### src/rtl/adc_acq_pkg.sv
// Shared types and constants for the ADC acquisition packer.
// States, header magic and the effective conversion-period helper.
package adc_acq_pkg;

    typedef enum logic [2:0] {
        IDLE,
        CNV,
        WAIT,
        SHIFT,
        PUSH,
        GAP,
        DONE
    } acq_state_e;

    localparam logic [31:0] HDR_MAGIC = 32'hADC0_0001;

    // A conversion period can never be shorter than CNV + conversion + readout + the PUSH cycle.
    function automatic int eff_period(
        input int sample_period,
        input int t_cnv_hi,
        input int t_conv,
        input int sck_div,
        input int sample_w
    );
        int min_p;
        min_p = t_cnv_hi + t_conv + 2 * sck_div * sample_w + 1;
        return (sample_period > min_p) ? sample_period : min_p;
    endfunction

endpackage

### src/rtl/adc_serial_rx.sv
// Serial readout engine: generates SCK for one conversion and shifts every channel's SDO in, MSB first.
// A start pulse begins a SAMPLE_W-bit readout; done pulses on the last cycle with SCK forced low after it.
module adc_serial_rx #(
    parameter int N_CH     = 8,
    parameter int SAMPLE_W = 16,
    parameter int SCK_DIV  = 2
) (
    input  logic                     clk,
    input  logic                     rst_n,
    input  logic                     start_i,
    input  logic [N_CH-1:0]          sdo_i,
    output logic                     sck_o,
    output logic                     done_o,
    output logic [N_CH*SAMPLE_W-1:0] data_o
);

    localparam int N_CYC = 2 * SCK_DIV * SAMPLE_W;
    localparam int CNT_W = $clog2(N_CYC);
    localparam logic [CNT_W-1:0] CNT_LAST = CNT_W'(N_CYC - 1);

    logic                          busy_q, busy_d;
    logic [CNT_W-1:0]              cnt_q, cnt_d;
    logic                          sck_q, sck_d;
    logic [N_CH-1:0][SAMPLE_W-1:0] shreg_q, shreg_d;

    // Each SCK period is SCK_DIV cycles low followed by SCK_DIV cycles high.
    function automatic logic sck_level(input logic [CNT_W-1:0] cnt);
        return (int'(cnt) % (2 * SCK_DIV)) >= SCK_DIV;
    endfunction

    // NOTE: every signal gets a default before any branch so no path leaves it unassigned (no latch).
    always_comb begin
        busy_d  = busy_q;
        cnt_d   = cnt_q;
        sck_d   = 1'b0;
        shreg_d = shreg_q;
        done_o  = 1'b0;

        if (start_i) begin
            busy_d = 1'b1;
            cnt_d  = '0;
        end else if (busy_q) begin
            if (cnt_q == CNT_LAST) begin
                busy_d = 1'b0;
                done_o = 1'b1;
            end else begin
                cnt_d = cnt_q + 1'b1;
                sck_d = sck_level(cnt_d);
            end
        end

        // Capture on the same clk edge that raises SCK.
        if (sck_d && !sck_q) begin
            for (int c = 0; c < N_CH; c++) begin
                shreg_d[c] = {shreg_q[c][SAMPLE_W-2:0], sdo_i[c]};
            end
        end
    end

    // NOTE: state updates use <= so all registers see pre-edge values; the shift registers are
    // reset too because they are plain flops, not a RAM.
    always_ff @(posedge clk) begin
        if (!rst_n) begin
            busy_q  <= 1'b0;
            cnt_q   <= '0;
            sck_q   <= 1'b0;
            shreg_q <= '0;
        end else begin
            busy_q  <= busy_d;
            cnt_q   <= cnt_d;
            sck_q   <= sck_d;
            shreg_q <= shreg_d;
        end
    end

    assign sck_o  = sck_q;
    assign data_o = shreg_q;

endmodule

### src/rtl/adc_acq_packer.sv
// Acquisition sequencer: runs CNV/SCK conversions on N_CH serial ADCs and writes one packed word per period.
// Define ADC_ACQ_HEADER_EN to push a header word before the first conversion of every run.
module adc_acq_packer
    import adc_acq_pkg::*;
#(
    parameter int N_CH          = 8,
    parameter int SAMPLE_W      = 16,
    parameter int SCK_DIV       = 2,
    parameter int T_CNV_HI      = 2,
    parameter int T_CONV        = 66,
    parameter int SAMPLE_PERIOD = 200
) (
    input  logic                     clk,
    input  logic                     rst_n,
    input  logic                     i_start,
    input  logic [31:0]              i_samples_count,
    input  logic                     i_debug_en,
    input  logic                     i_fifo_full,
    input  logic [N_CH-1:0]          i_adc_sdo,
    output logic                     o_adc_cnv,
    output logic                     o_adc_sck,
    output logic [N_CH*SAMPLE_W-1:0] o_data,
    output logic                     o_rdy,
    output logic                     o_finished,
    output logic                     o_start_led,
    output logic                     o_overflow
);

    localparam int W     = N_CH * SAMPLE_W;
    localparam int EFF   = eff_period(SAMPLE_PERIOD, T_CNV_HI, T_CONV, SCK_DIV, SAMPLE_W);
    localparam int PER_W = $clog2(EFF + 1);
    localparam logic [PER_W-1:0] CNV_LAST  = PER_W'(T_CNV_HI - 1);
    localparam logic [PER_W-1:0] WAIT_LAST = PER_W'(T_CNV_HI + T_CONV - 1);
    localparam logic [PER_W-1:0] PER_LAST  = PER_W'(EFF - 1);

`ifdef ADC_ACQ_HEADER_EN
    localparam bit HDR_EN = 1'b1;
`else
    localparam bit HDR_EN = 1'b0;
`endif

    acq_state_e       state_q, state_d;
    logic [31:0]      rem_q, rem_d;
    logic             debug_q, debug_d;
    logic             hdr_q, hdr_d;
    logic [12:0]      word_idx_q, word_idx_d;
    logic [PER_W-1:0] period_q, period_d;
    logic [W-1:0]     data_q, data_d;
    logic             overflow_q, overflow_d;
    logic             cnv_q, cnv_d;

    logic             rx_start, rx_done;
    logic [W-1:0]     rx_data;
    logic [W-1:0]     pattern;

    adc_serial_rx #(
        .N_CH     (N_CH),
        .SAMPLE_W (SAMPLE_W),
        .SCK_DIV  (SCK_DIV)
    ) u_rx (
        .clk     (clk),
        .rst_n   (rst_n),
        .start_i (rx_start),
        .sdo_i   (i_adc_sdo),
        .sck_o   (o_adc_sck),
        .done_o  (rx_done),
        .data_o  (rx_data)
    );

    // Debug word: channel number in the top bits, running word index below.
    always_comb begin
        pattern = '0;
        for (int c = 0; c < N_CH; c++) begin
            pattern[c*SAMPLE_W +: SAMPLE_W] = SAMPLE_W'({3'(c), word_idx_q});
        end
    end

    always_comb begin
        state_d    = state_q;
        rem_d      = rem_q;
        debug_d    = debug_q;
        hdr_d      = hdr_q;
        word_idx_d = word_idx_q;
        data_d     = data_q;
        overflow_d = overflow_q;
        rx_start   = 1'b0;
        period_d   = (state_q == IDLE) ? '0 : period_q + 1'b1;

        case (state_q)
            IDLE: begin
                if (i_start) begin
                    rem_d      = i_samples_count;
                    debug_d    = i_debug_en;
                    word_idx_d = '0;
                    overflow_d = 1'b0;
                    if (HDR_EN) begin
                        hdr_d   = 1'b1;
                        data_d  = W'({HDR_MAGIC, i_samples_count, 31'd0, i_debug_en, 32'd0});
                        state_d = PUSH;
                    end else begin
                        state_d = (i_samples_count == '0) ? DONE : CNV;
                    end
                end
            end
            CNV: begin
                if (period_q == CNV_LAST) state_d = WAIT;
            end
            WAIT: begin
                if (period_q == WAIT_LAST) begin
                    rx_start = 1'b1;
                    state_d  = SHIFT;
                end
            end
            SHIFT: begin
                if (rx_done) begin
                    data_d  = debug_q ? pattern : rx_data;
                    state_d = PUSH;
                end
            end
            PUSH: begin
                if (i_fifo_full) overflow_d = 1'b1;
                if (hdr_q) begin
                    hdr_d   = 1'b0;
                    state_d = (rem_q == '0) ? DONE : CNV;
                end else begin
                    // A dropped word still counts, so a run always lasts exactly count periods.
                    rem_d      = rem_q - 32'd1;
                    word_idx_d = word_idx_q + 13'd1;
                    if (period_q >= PER_LAST) state_d = (rem_q == 32'd1) ? DONE : CNV;
                    else                      state_d = GAP;
                end
            end
            GAP: begin
                if (period_q >= PER_LAST) state_d = (rem_q == '0) ? DONE : CNV;
            end
            DONE: begin
                state_d = IDLE;
            end
            default: begin
                state_d = IDLE;
            end
        endcase

        if (state_d == CNV && state_q != CNV) period_d = '0;
        cnv_d = (state_d == CNV);
    end

    always_ff @(posedge clk) begin
        if (!rst_n) begin
            state_q    <= IDLE;
            rem_q      <= '0;
            debug_q    <= 1'b0;
            hdr_q      <= 1'b0;
            word_idx_q <= '0;
            period_q   <= '0;
            data_q     <= '0;
            overflow_q <= 1'b0;
            cnv_q      <= 1'b0;
        end else begin
            state_q    <= state_d;
            rem_q      <= rem_d;
            debug_q    <= debug_d;
            hdr_q      <= hdr_d;
            word_idx_q <= word_idx_d;
            period_q   <= period_d;
            data_q     <= data_d;
            overflow_q <= overflow_d;
            cnv_q      <= cnv_d;
        end
    end

    assign o_adc_cnv   = cnv_q;
    assign o_data      = data_q;
    assign o_rdy       = (state_q == PUSH) && !i_fifo_full;
    assign o_finished  = (state_q == DONE);
    assign o_start_led = (state_q != IDLE) && (state_q != DONE);
    assign o_overflow  = overflow_q;

endmodule

### config.mk
export PLATFORM = asap7
export DESIGN_NAME = adc_acq_packer
export DESIGN_NICKNAME = d
export VERILOG_FILES = /design/src/rtl/adc_acq_pkg.sv /design/src/rtl/adc_serial_rx.sv /design/src/rtl/adc_acq_packer.sv
export SDC_FILE = /design/constraint.sdc
export NUM_CORES = 1
export LEC_CHECK = 0
export BUFFER_PORTS_ARGS = -buffer_cell BUFx3_ASAP7_75t_R
export CAP_MARGIN = 20
export CORE_ASPECT_RATIO = 0.8
export CORE_MARGIN = 1.2
export CORE_UTILIZATION = 27
export CORNER = BC
export CTS_CLUSTER_SIZE = 25
export DETAILED_ROUTE_END_ITERATION = 8
export GPL_TIMING_DRIVEN = 0
export PLACE_DENSITY = 0.48
export SYNTH_ARGS = -nofsm -noshare
export SYNTH_HDL_FRONTEND = slang
export SYNTH_HIERARCHICAL = 1
export SYNTH_MINIMUM_KEEP_SIZE = 0
export SYNTH_SLANG_ARGS = --single-unit
export TNS_END_PERCENT = 1
### constraint.sdc
# times in ps, capacitances in fF
create_clock -name clk -period 640 [get_ports clk]
set_input_delay 128 -clock clk [delete_from_list [all_inputs] [get_ports clk]]
set_output_delay 128 -clock clk [all_outputs]
set_load 0.5 [all_outputs]
* Yosys cells after proc, flatten, opt, wreduce, memory -nomap -nowiden
Index checks and enable logic that the tools add are counted.
Storage, ports and cells: bits in latches 0, memory bits (read-only) 0, bits in writable memories 0, memories kept 0, word-level logic and storage cells 89, bits of input ports 45, register bits 323
Cells by class: reduce and logical (&&, ||, !) cells 18, bitwise logic cells 2, shifts and indexed selects 0, $add $sub $neg 4, multiplexer cells 29, order comparisons 2, $mul 0, eq/ne operators 15, divide/modulo/power cells 0
Operator list (number):
- $mux W128 | 1
- $logic_not A32 Y1 | 2
- $pmux W32 S2 | 1
- $eq A32 B1 Y1 const B | 1
- $mux W32 | 1
- $sub A32 B1 Y32 const B | 1
- $mux W3 | 9
- $pmux W13 S2 | 1
- $pmux W3 S6 | 1
- $add A13 B1 Y13 const B | 1
- $mux W1 | 13
- $mux W13 | 1
- $eq A3 B3 Y1 const B | 3
- $add A8 B1 Y8 const B | 1
- $eq A8 B1 Y1 const B | 1
- $eq A8 B7 Y1 const B | 1
- $ge A8 B8 Y1 const B | 1
- $reduce_and A2 Y1 | 4
- $add A6 B1 Y6 const B | 1
- $eq A3 B1 Y1 const B | 2
- $eq A3 B2 Y1 const B | 2
- $eq A6 B6 Y1 const B | 1
- $logic_and A1 B1 Y1 | 4
- $ne A2 B2 Y1 const B | 2
- 12 further kinds | 14

* Longest topological paths before layout
Gate-level depths: netlist of the first run.
depth after elaboration 9, depth in mapped cells 14, depth with buffers taken out 13

* Cells and area by module
The synthesis of the first run kept the hierarchy.
By module, submodules not included:
- adc_acq_packer | area each 138.277 um^2, sequential area each 54.529 um^2, instances 1, cells each 1139
- adc_serial_rx | area each 83.106 um^2, sequential area each 39.658 um^2, instances 1, cells each 630

* Least setup slack after synthesis of the first run
No wires, ideal clock.
kind reg-to-reg, start point reg period_q[3], end point reg period_q[2], required time 631.6 ps, setup time 8.4 ps, cell stages (with the launch flop) 15, clock period less this slack 332.7 ps, data arrival time 324.3 ps, path slack 307.3 ps, path through DFFHQNx1 AND3x1 INVx1 OR5x1 INVx1 OR2x6 BUFx2 OR3x1 INVx1 AND2x2 OR4x1 OA211x2 OA211x2 BUFx6f OA31x2
Between the ends: longest elaborated chain between the ends 9, elaborated cells between the ends (all ways) 15, those cells by class order compare: 1; eq/ne: 3; mux: 9; reduce/logical: 2
Ends and longest elaborated chain:
- start: declaration | line adc_acq_packer.sv:47 | logic [PER_W-1:0] period_q, period_d;
- start signal: assignment | line adc_acq_packer.sv:165 | period_q <= period_d;
- $eq A8 B7 Y1 | line adc_acq_packer.sv:109 | if (period_q == WAIT_LAST) begin
- $mux W1 | line adc_acq_packer.sv:109
- $mux W1 | line adc_acq_packer.sv:89 | case (state_q)
- named net rx_start | line adc_acq_packer.sv:52 | logic rx_start, rx_done;
- $mux W1 | line adc_serial_rx.sv:39 | if (start_i) begin
- named net rx_done | line adc_acq_packer.sv:52
- $mux W3 | line adc_acq_packer.sv:115 | if (rx_done) begin
- $pmux W3 S6 | line adc_acq_packer.sv:89
- $eq A3 B1 Y1 | line adc_acq_packer.sv:144 | if (state_d == CNV && state_q != CNV) period_d = '0;
- $logic_and A1 B1 Y1 | line adc_acq_packer.sv:144
- $reduce_or A3 Y1 (no source line)
The timed path passes the listed nets, and every way through them passes these cells. A chain may end at the register's enable or synchronous reset.

* Worst setup path after layout of the first run
start point reg state_q[2], end point reg data_q[4] (netlist: o_data[4])
Between the ends: longest elaborated chain between the ends 4, elaborated cells between the ends (all ways) 5, those cells by class eq/ne: 2; mux: 2; reduce/logical: 1
Ends and longest elaborated chain:
- start: declaration | line adc_acq_packer.sv:42 | acq_state_e state_q, state_d;
- start signal: assignment | line adc_acq_packer.sv:160 | state_q <= state_d;
- $eq A3 B2 Y1 | line adc_acq_packer.sv:89
- $mux W1 | line adc_acq_packer.sv:89
- named net rx_start | line adc_acq_packer.sv:52
- $mux W1 | line adc_serial_rx.sv:39
- named net rx_done | line adc_acq_packer.sv:52
- $reduce_and A2 Y1 (no source line)
- end signal: assignment | line adc_acq_packer.sv:166 | data_q <= data_d;
- end: declaration | line adc_acq_packer.sv:48 | logic [W-1:0] data_q, data_d;
The timed path passes the listed nets, and every way through them passes these cells.

==> impl_metrics.ini, run 1 <==
[clocking]
cts_num_sinks = 323
clockRootBuffer = BUFx8_ASAP7_75t_R
tritoncts = done
clk_path_buf_depth = 3
cts_setup_buffers = 0
clkTransAtPathRegs_ps = 15
cts-hold-fix-buffers = 0
cts_buffers = 20
post_cts.resized_instances = 0
worst_skew_pair.late_latency_ps = 71
ctsHtreeMaxLevel = 1

[setup_path]
timing.critical_path.required_ps = 699
worst_setup_path_end_kind = flop
worstPathArrival_ps = 454
r2r_cells = 14
crit_fanout = 10
crit_path_start_kind = flop
timing_worst_setup_path_type = flop to flop

[synth]
fraction_of_registers_with_async_set_or_reset_after_synthesis = 0
yosysWarningCount = 33
synth_adder_area_share = 0
post_synth_and_or_nand_nor_area_fraction = 0.194
yosysTopAreaCellShare = 0.425
post_synth_xor_area_fraction = 0.00823
synth.yosys.seq_area_share = 0.425
post_synth_main_area_contributors = DFFHQNx1_ASAP7_75t_R (43%), OA211x2_ASAP7_75t_R (14%), OR4x1_ASAP7_75t_R (6.6%)
synth.largest_area_cell = DFFHQNx1_ASAP7_75t_R
synth_compound_area_frac = 0.252
ys.flop_type = DFFHQNx1_ASAP7_75t_R
ys_seq_elements = 323
postSynthAreaPerCell_um2 = 0.125
syn_inst = 1769
synth_area_um2 = 221
synth_cell_type_count = 40
syn_nets = 1814
largest_family_of_logic_cells_by_synthesized_area = compound AO/OA/AOI/OAI gates

[die]
die_ht_um = 28.0
fp.dieArea_um2 = 964
io_pins = 179
initial_core_utilization = 0.273
design.core.area_um2 = 811
num_rows = 94
fp.dieW_um = 34.4

[grt]
grt_overflow = 0
globalRouteTotalUtil = 0.0804
grt_first_pass_wirelength_mm = 9.64
grt_max_degree = 25
first_global_vias = 15500

[sta]
slew_violations = 0
max_clock_freq_mhz = 2530
timing.final.crit_share = 0.617
rsz0062_at_grt = no
worst_hold_slack_ps = 49.2
slew_headroom = 0.689
max_slew.worst_pin.slew_ps = 99.5
totalNegativeSetupSlack_ps = 0
post-route-min-period_ps = 395
clock-skew-final_ps = 8.73
final-hold-violation-count = 0
setup_violations = 0

[route]
routed-via-count = 17400
drt_first_iter_violations = 525
ant_nets = 0
drt_drc_violations_left = 0
viasPerCell = 7.85
routed_wirelength_mm = 6.77
routed_length_per_placed_instance_um = 3.05
drt_first_pass_iters = 4

[place]
dp.cells = 2183
place_congestion = 0.564
hpwl_mm = 4.93
place.port_buffers = 178

[layout]
fin_nets = 2014
layout-drive-gt1-share = 0.378
syn_to_final_growth_pct = 14.5
final_std_cells_w_o_fill = 2219
fill_cells = 3773
antennaDiodeCount = 0

[power]
peakVddDrop_mv = 2.59
pwr_cell_area_nw_per_um2 = 6270
p_leak_nw = 184
total_power_mw = 1.59

[hold_path]
min_path_type = flop to flop
worstHoldPathCells = 2

[outcome]
status = complete, no violations

[job]
max_cap_violations = 0
placed cells by master, fill, tap and decap left out, types with 3 or more instances in the layout:
| master | n |
|---|---|
| BUFx16f_ASAP7_75t_R | 18 |
| OR2x2_ASAP7_75t_R | 5 |
| INVx3_ASAP7_75t_R | 4 |
| NOR2x1_ASAP7_75t_R | 37 |
| AO21x1_ASAP7_75t_R | 147 |
| AND4x1_ASAP7_75t_R | 19 |
| OAI21x1_ASAP7_75t_R | 14 |
| AND5x1_ASAP7_75t_R | 5 |
| AOI21x1_ASAP7_75t_R | 15 |
| OR3x1_ASAP7_75t_R | 133 |
| BUFx8_ASAP7_75t_R | 3 |
| BUFx12_ASAP7_75t_R | 3 |
| AND3x1_ASAP7_75t_R | 46 |
| XNOR2x1_ASAP7_75t_R | 4 |
| XNOR2x2_ASAP7_75t_R | 3 |
| XOR2x2_ASAP7_75t_R | 4 |
| OR5x1_ASAP7_75t_R | 3 |
| AOI211x1_ASAP7_75t_R | 3 |
| INVx1_ASAP7_75t_R | 298 |
| BUFx6f_ASAP7_75t_R | 9 |
| AO32x1_ASAP7_75t_R | 18 |
| OA21x2_ASAP7_75t_R | 45 |
| AO22x1_ASAP7_75t_R | 7 |
| BUFx2_ASAP7_75t_R | 122 |
| OR4x1_ASAP7_75t_R | 143 |
| BUFx3_ASAP7_75t_R | 216 |
| DFFHQNx1_ASAP7_75t_R | 323 |
| OA211x2_ASAP7_75t_R | 257 |
| NAND2x1_ASAP7_75t_R | 13 |
| BUFx24_ASAP7_75t_R | 4 |
| AND2x2_ASAP7_75t_R | 39 |
synth_stat cells, types with 3 or more instances:
master and instances:
AND2x2_ASAP7_75t_R 39, AND3x1_ASAP7_75t_R 46, AND4x1_ASAP7_75t_R 19, AND5x1_ASAP7_75t_R 5, AO21x1_ASAP7_75t_R 147, AO22x1_ASAP7_75t_R 7, AO32x1_ASAP7_75t_R 18, AOI211x1_ASAP7_75t_R 3
AOI21x1_ASAP7_75t_R 15, BUFx2_ASAP7_75t_R 121, BUFx3_ASAP7_75t_R 38, BUFx6f_ASAP7_75t_R 9, DFFHQNx1_ASAP7_75t_R 323, INVx1_ASAP7_75t_R 298, NAND2x1_ASAP7_75t_R 13, NOR2x1_ASAP7_75t_R 37
OA211x2_ASAP7_75t_R 257, OA21x2_ASAP7_75t_R 45, OAI21x1_ASAP7_75t_R 14, OR2x2_ASAP7_75t_R 5, OR3x1_ASAP7_75t_R 133, OR4x1_ASAP7_75t_R 143, OR5x1_ASAP7_75t_R 3, XNOR2x1_ASAP7_75t_R 4
XNOR2x2_ASAP7_75t_R 3, XOR2x2_ASAP7_75t_R 4
path summary, 6_finish.rpt:
path / to / start / slack, ps
worst min-delay path: rem_q[21] / rem_q[21] / 49
worst max register to register: o_data[4] / state_q[2] / 245
worst min register to register: rem_q[21] / rem_q[21] / 49
worst max-delay path: o_data[4] / state_q[2] / 245
critical path, stage by stage (launching register included):
cell and delay (ps):
DFFHQNx1_ASAP7_75t_R 42, INVx2_ASAP7_75t_R 20, OR4x1_ASAP7_75t_R 29, OR5x1_ASAP7_75t_R 39
INVx1_ASAP7_75t_R 24, OR2x6_ASAP7_75t_R 25, BUFx2_ASAP7_75t_R 24, OR3x1_ASAP7_75t_R 19
INVx1_ASAP7_75t_R 10, INVx1_ASAP7_75t_R 8, OR3x1_ASAP7_75t_R 27, BUFx2_ASAP7_75t_R 35
BUFx2_ASAP7_75t_R 32, OR3x1_ASAP7_75t_R 20, OA211x2_ASAP7_75t_R 21
layer usage:
metal,global-route usage,wire length (um)
M2,0.202,2990
M3,0.153,3070
M4,0.0268,561
M5,0.0108,153
M6,0,0
M7,0,0
state kept, by name, summed over array words and instances, names as in the netlist:
name / cells
debug_q: 1
o_adc_cnv: 1
o_data: 128
o_overflow: 1
period_q: 8
rem_q: 32
state_q: 3
u_rx/busy_q: 1
u_rx/cnt_q: 6
u_rx/data_o: 128
u_rx/sck_o: 1
word_idx_q: 13
where the power goes:
| part | leakage, nW | switching [mW] | internal [mW] | total (mW) |
|---|---|---|---|---|
| registers | 53.2 | 0.00737 | 0.769 | 0.776 |
| logic | 121 | 0.0624 | 0.0473 | 0.110 |
| clock network | 9.41 | 0.299 | 0.405 | 0.704 |
cell families (layout without fill, tap and decap cells):
family,Yosys count,count (layout)
AOI/OAI and AO/OA,515,515
xor gates and xnor gates,11,11
buffers and inverters,468,682
DFF,323,323
and+or+nand+nor,452,452
through the flow:
step	setup slack, ps	util	area (um^2)
final	245	0.313	254
after global placement	243	0.301	244
after detailed placement	243	0.301	244
after global routing	228	0.313	254
after floorplan	307	-	221
after CTS	240	0.313	254
cell type report:
type | count | area (um^2) | area share
multi-input cells | 978 | 101 | 0.396
clock buffers | 30 | 8.94 | 0.0352
repair buffers | 178 | 15.6 | 0.0614
inverters | 299 | 13.1 | 0.0516
plain buffers | 169 | 13.6 | 0.0535
clock inverters | 6 | 0.802 | 0.00316
flip-flops and latches | 323 | 94.2 | 0.371
well taps | 236 | 6.88 | 0.0271
Note: power is estimated with default switching activity, not from simulation.
==> run 2, diff against run 1 <==
Settings changed: PLACE_DENSITY 0.48 to 0.49.
Clock period 640 ps to 335 ps, I/O delays scaled along.
==> impl_metrics.ini, run 2 (same netlist as run 1, synthesis figures left out) <==
[outcome]
status = complete, no violations

[sta]
setup_violations = 0
final.setup.worst_slack_ps = 12.9
slew_violations = 0
max_slew.worst_pin.slew_ps = 104
max_clock_freq_mhz = 3100
totalNegativeSetupSlack_ps = 0
post-route-min-period_ps = 322
final-hold-violation-count = 0
rsz0062_at_grt = yes
slew_headroom = 0.674
timing.final.crit_share = 0.962
clock-skew-final_ps = 7.44

[place]
place.port_buffers = 178
hpwl_mm = 4.86
dp_slack_ps = -59.2
place_congestion = 0.574
dp.cells = 2183

[layout]
fill_cells = 3788
layout-drive-gt1-share = 0.384
seq_area_um2 = 94.2
final_common_cell = DFFHQNx1_ASAP7_75t_R
syn_to_final_growth_pct = 14.6
antennaDiodeCount = 0
most-common-layout-cells = DFFHQNx1_ASAP7_75t_R (319), INVx1_ASAP7_75t_R (296), OA211x2_ASAP7_75t_R (257)
share_of_the_core_filled_with_cells = 0.313
fin_nets = 2024
multiInputGateArea_um2 = 101
final_std_cells_w_o_fill = 2226

[setup_path]
rr_endpoint = o_adc_cnv
timing_worst_setup_path_type = flop to flop
worst_setup_path_end_kind = flop
crit_path_start_kind = flop
regToRegSetupSlack_ps = 13
timing.critical_path.required_ps = 388
crit_path_start = period_q[0]
r2r_cells = 12
crit_fanout = 12
crit-reg2reg-launch = period_q[0]
worstPathArrival_ps = 375

[power]
total_power_mw = 2.95
peakVddDrop_mv = 5.11
pwr_cell_area_nw_per_um2 = 11600
p_leak_nw = 185

[clocking]
worst_skew_pair.late_latency_ps = 69
clk_path_buf_depth = 3
tritoncts = done
cts_num_sinks = 323
ctsHtreeMaxLevel = 1
clkTransAtPathRegs_ps = 16
cts_buffers = 19
cts-hold-fix-buffers = 0
clockRootBuffer = BUFx8_ASAP7_75t_R

[route]
drt_first_iter_violations = 498
routed_wirelength_mm = 6.70
routed_length_per_placed_instance_um = 3.01
routed-via-count = 17500
drt_first_pass_iters = 4
ant_nets = 0
viasPerCell = 7.84
drt_drc_violations_left = 0

[die]
num_rows = 94
die_ht_um = 28.0
design.core.area_um2 = 811
initial_core_utilization = 0.273
fp.dieArea_um2 = 964
fp.dieW_um = 34.4
io_pins = 179

[grt]
grt_first_pass_wirelength_mm = 9.54
first_global_vias = 15400
grt_max_degree = 26
grt_overflow = 0
globalRouteTotalUtil = 0.0794

[hold_path]
hold_path_startpoint = i_samples_count[3]
min_path_type = primary input to flop
end_of_the_worst_hold_path = rem_q[3]
worstHoldPathCells = 3

[job]
max_cap_violations = 0
-- run 2: cell type report --
| type | instances | area share |
|---|---|---|
| clock buffer | 29 | 0.0327 |
| inverter | 299 | 0.0518 |
| timing repair buffer | 191 | 0.0659 |
| sequential | 323 | 0.372 |
| tap | 236 | 0.0271 |
| clock inverter | 3 | 0.00126 |
| buffer | 167 | 0.0533 |
| multi-input combinational | 978 | 0.396 |
-- run 2: worst max-delay path, cell delays in order, from the launching register on --
cell	delay [ps]
DFFHQNx2_ASAP7_75t_R	50
OR4x1_ASAP7_75t_R	28
OR5x1_ASAP7_75t_R	42
INVx2_ASAP7_75t_R	12
OR2x6_ASAP7_75t_R	23
OR3x1_ASAP7_75t_R	16
INVx1_ASAP7_75t_R	10
AND2x2_ASAP7_75t_R	16
OR4x1_ASAP7_75t_R	26
OA211x2_ASAP7_75t_R	26
OA211x2_ASAP7_75t_R	28
BUFx6f_ASAP7_75t_R	16
NOR3x1_ASAP7_75t_R	10
-- run 2: report_power, final --
group	internal (mW)	switching (mW)	leakage (nW)
logic	0.0918	0.120	123
clock network	0.708	0.549	8.52
registers	1.47	0.0138	53.4
total	2.27	0.682	185
-- run 2: per-stage QoR --
step	area (um^2)	hold WS (ps)
after global routing	254	9.89
after global placement	244	48.5
after floorplan	221	46.5
after CTS	253	5.85
after detailed placement	244	48.8
final	254	14.1
-- run 2: per-layer routing --
layer / routed length, um / GRT usage
M2: 2900 / 0.196
M3: 3090 / 0.154
M4: 542 / 0.0256
M5: 167 / 0.0115
M6: 0 / 0
M7: 0 / 0
-- run 2: how the worst max path moves through the flow --
| stage | end | depth (start not counted) |
|---|---|---|
| after floorplan | period_q[2] | 14 |
| after global placement | o_data[10] | 14 |
| after detailed placement | o_data[10] | 14 |
| after CTS | o_adc_cnv | 12 |
| after global routing | o_adc_cnv | 13 |
| final | o_adc_cnv | 12 |
-- run 2: what timing repair did --
item / in CTS / in global routing
gates cloned: 0 / 0
setup buffers: 4 / 9
pin swaps: 2 / 0
resized for setup: 15 / 2
setup endpoints to repair: 139 / 92
==> run 3, diff against run 2 <==
Settings changed: CELL_PAD_IN_SITES_DETAIL_PLACEMENT from default to 1, CELL_PAD_IN_SITES_GLOBAL_PLACEMENT from default to 1, PLACE_DENSITY 0.49 to 0.58.
==> impl_metrics.ini, run 3 (same netlist as run 1, synthesis figures left out) <==
[sta]
worst_hold_slack_ps = 10.2
setup_violations = 0
final.setup.worst_slack_ps = 9.07
clock-skew-final_ps = 9.24
max_slew.worst_pin.slew_ps = 105
timing.final.crit_share = 0.973
slew_violations = 0
final-hold-violation-count = 0
max_clock_freq_mhz = 3070
post-route-min-period_ps = 326
slew_headroom = 0.673

[setup_path]
rr_endpoint = o_data[11]
worst_setup_path_end_kind = flop
timing_worst_setup_path_type = flop to flop
crit_path_start_kind = flop
crit_fanout = 12
timing.critical_path.required_ps = 399
crit-reg2reg-launch = period_q[5]
r2r_cells = 13
regToRegSetupSlack_ps = 9
worstPathArrival_ps = 390

[route]
m2_routed_length_mm = 3.16
drt_first_iter_violations = 504
m4_wirelength_um = 505
drt_first_pass_iters = 4
routed-via-count = 17500
viasPerCell = 7.87
m3_length_mm = 3.14
ant_nets = 0
routed_length_per_placed_instance_um = 3.14
drt_drc_violations_left = 0
routed_wirelength_mm = 6.99

[hold_path]
min_path_type = primary input to flop
hold_path_startpoint = i_samples_count[3]
worstHoldPathCells = 3
end_of_the_worst_hold_path = rem_q[3]

[place]
dp.cells = 2183
place_congestion = 0.569
hpwl_mm = 5.11
place.port_buffers = 178
dp_slack_ps = -70.1

[clocking]
cts_num_sinks = 323
ctsHtreeMaxLevel = 1
clockRootBuffer = BUFx8_ASAP7_75t_R
clk_path_buf_depth = 3
clkTransAtPathRegs_ps = 14
cts_buffers = 20
tritoncts = done
worst_skew_pair.late_latency_ps = 72

[power]
switchingPower_uw = 694
power_switching_share = 0.240
p_leak_nw = 184
pwr_cell_area_nw_per_um2 = 11400
intPower_mw = 2.20
power_frac_clock = 0.413
proportion_of_power_drawn_by_combinational_gates = 0.074
seq_power_share = 0.513
total_power_mw = 2.89
peakVddDrop_mv = 4.40

[grt]
grt_first_pass_wirelength_mm = 9.96
grt_max_degree = 23
globalRouteTotalUtil = 0.0832
grt_overflow = 0
first_global_vias = 16100

[die]
fp.dieArea_um2 = 964
fp.dieW_um = 34.4
die_ht_um = 28.0
design.core.area_um2 = 811
initial_core_utilization = 0.273
num_rows = 94
io_pins = 179

[layout]
multiInputGateArea_um2 = 101
fill_cells = 4510
final_common_cell = DFFHQNx1_ASAP7_75t_R
share_of_the_core_filled_with_cells = 0.312
final_std_cells_w_o_fill = 2225
fin_nets = 2023
most-common-layout-cells = DFFHQNx1_ASAP7_75t_R (318), INVx1_ASAP7_75t_R (296), OA211x2_ASAP7_75t_R (257)
antennaDiodeCount = 0
layout-drive-gt1-share = 0.385
syn_to_final_growth_pct = 14.3
seq_area_um2 = 94.3

[outcome]
status = complete, no violations

[job]
max_cap_violations = 0
==> run 3: worst max path at each step <==
stage / startpoint / endpoint
finish: period_q[5] / o_data[11]
global route: period_q[5] / o_data[8]
CTS: period_q[4] / o_adc_cnv
detailed placement: state_q[2] / o_data[11]
global placement: state_q[2] / o_data[11]
floorplan: period_q[3] / period_q[2]
==> run 3: per-stage QoR <==
| step | instance area (um^2) | setup TNS, ps |
|---|---|---|
| 2_1_floorplan | 221 | 0 |
| 3_3_place_gp | 244 | -7064 |
| 3_5_place_dp | 244 | -7232 |
| 4_1_cts | 252 | 0 |
| 5_1_grt | 253 | -3.26 |
| 6_report | 253 | 0 |
==> run 3: layout make-up <==
type	instances	area share
flip-flops and latches	323	0.373
clock inverters	3	0.00225
well taps	236	0.0272
repair buffers	189	0.0653
clock buffers	30	0.0299
multi-input cells	978	0.397
inverters	299	0.0519
plain buffers	167	0.0534
==> run 3: layer usage <==
metal,GRT usage,vias up,part of all wire
M4,0.0256,163,0.072
M3,0.157,824,0.45
M5,0.0134,0,0.026
M2,0.210,9897,0.45
M1,-,6636,-
M6,0,0,0
M7,0,-,0
==> run 3: worst max-delay path: stages (launching register included) <==
cell                  delay, ps
DFFHQNx1_ASAP7_75t_R         45
AND3x2_ASAP7_75t_R           22
INVx1_ASAP7_75t_R             7
OR5x1_ASAP7_75t_R            22
INVx2_ASAP7_75t_R            10
OR2x6_ASAP7_75t_R            24
OR3x1_ASAP7_75t_R            26
INVx1_ASAP7_75t_R            14
INVx1_ASAP7_75t_R             8
OR3x2_ASAP7_75t_R            27
BUFx3_ASAP7_75t_R            24
BUFx2_ASAP7_75t_R            29
OR3x1_ASAP7_75t_R            28
OA211x2_ASAP7_75t_R          28
==> run 3: power groups by stage <==
stage	clock network (mW)	logic (mW)	registers [mW]
2_1_floorplan	0	0.158	1.53
3_3_place_gp	0	0.209	1.53
3_5_place_dp	0	0.210	1.53
4_1_cts	1.21	0.211	1.48
5_1_grt	1.25	0.223	1.48
6_report	1.19	0.214	1.48
==> run 3: repair_timing <==
item | in CTS | in global routing
resized for setup | 14 | 4
pin swaps | 3 | 2
endpoints found under the hold margin | 0 | 0
setup buffers | 4 | 7
hold buffers | 0 | 0
endpoints found under the setup margin | 139 | 101
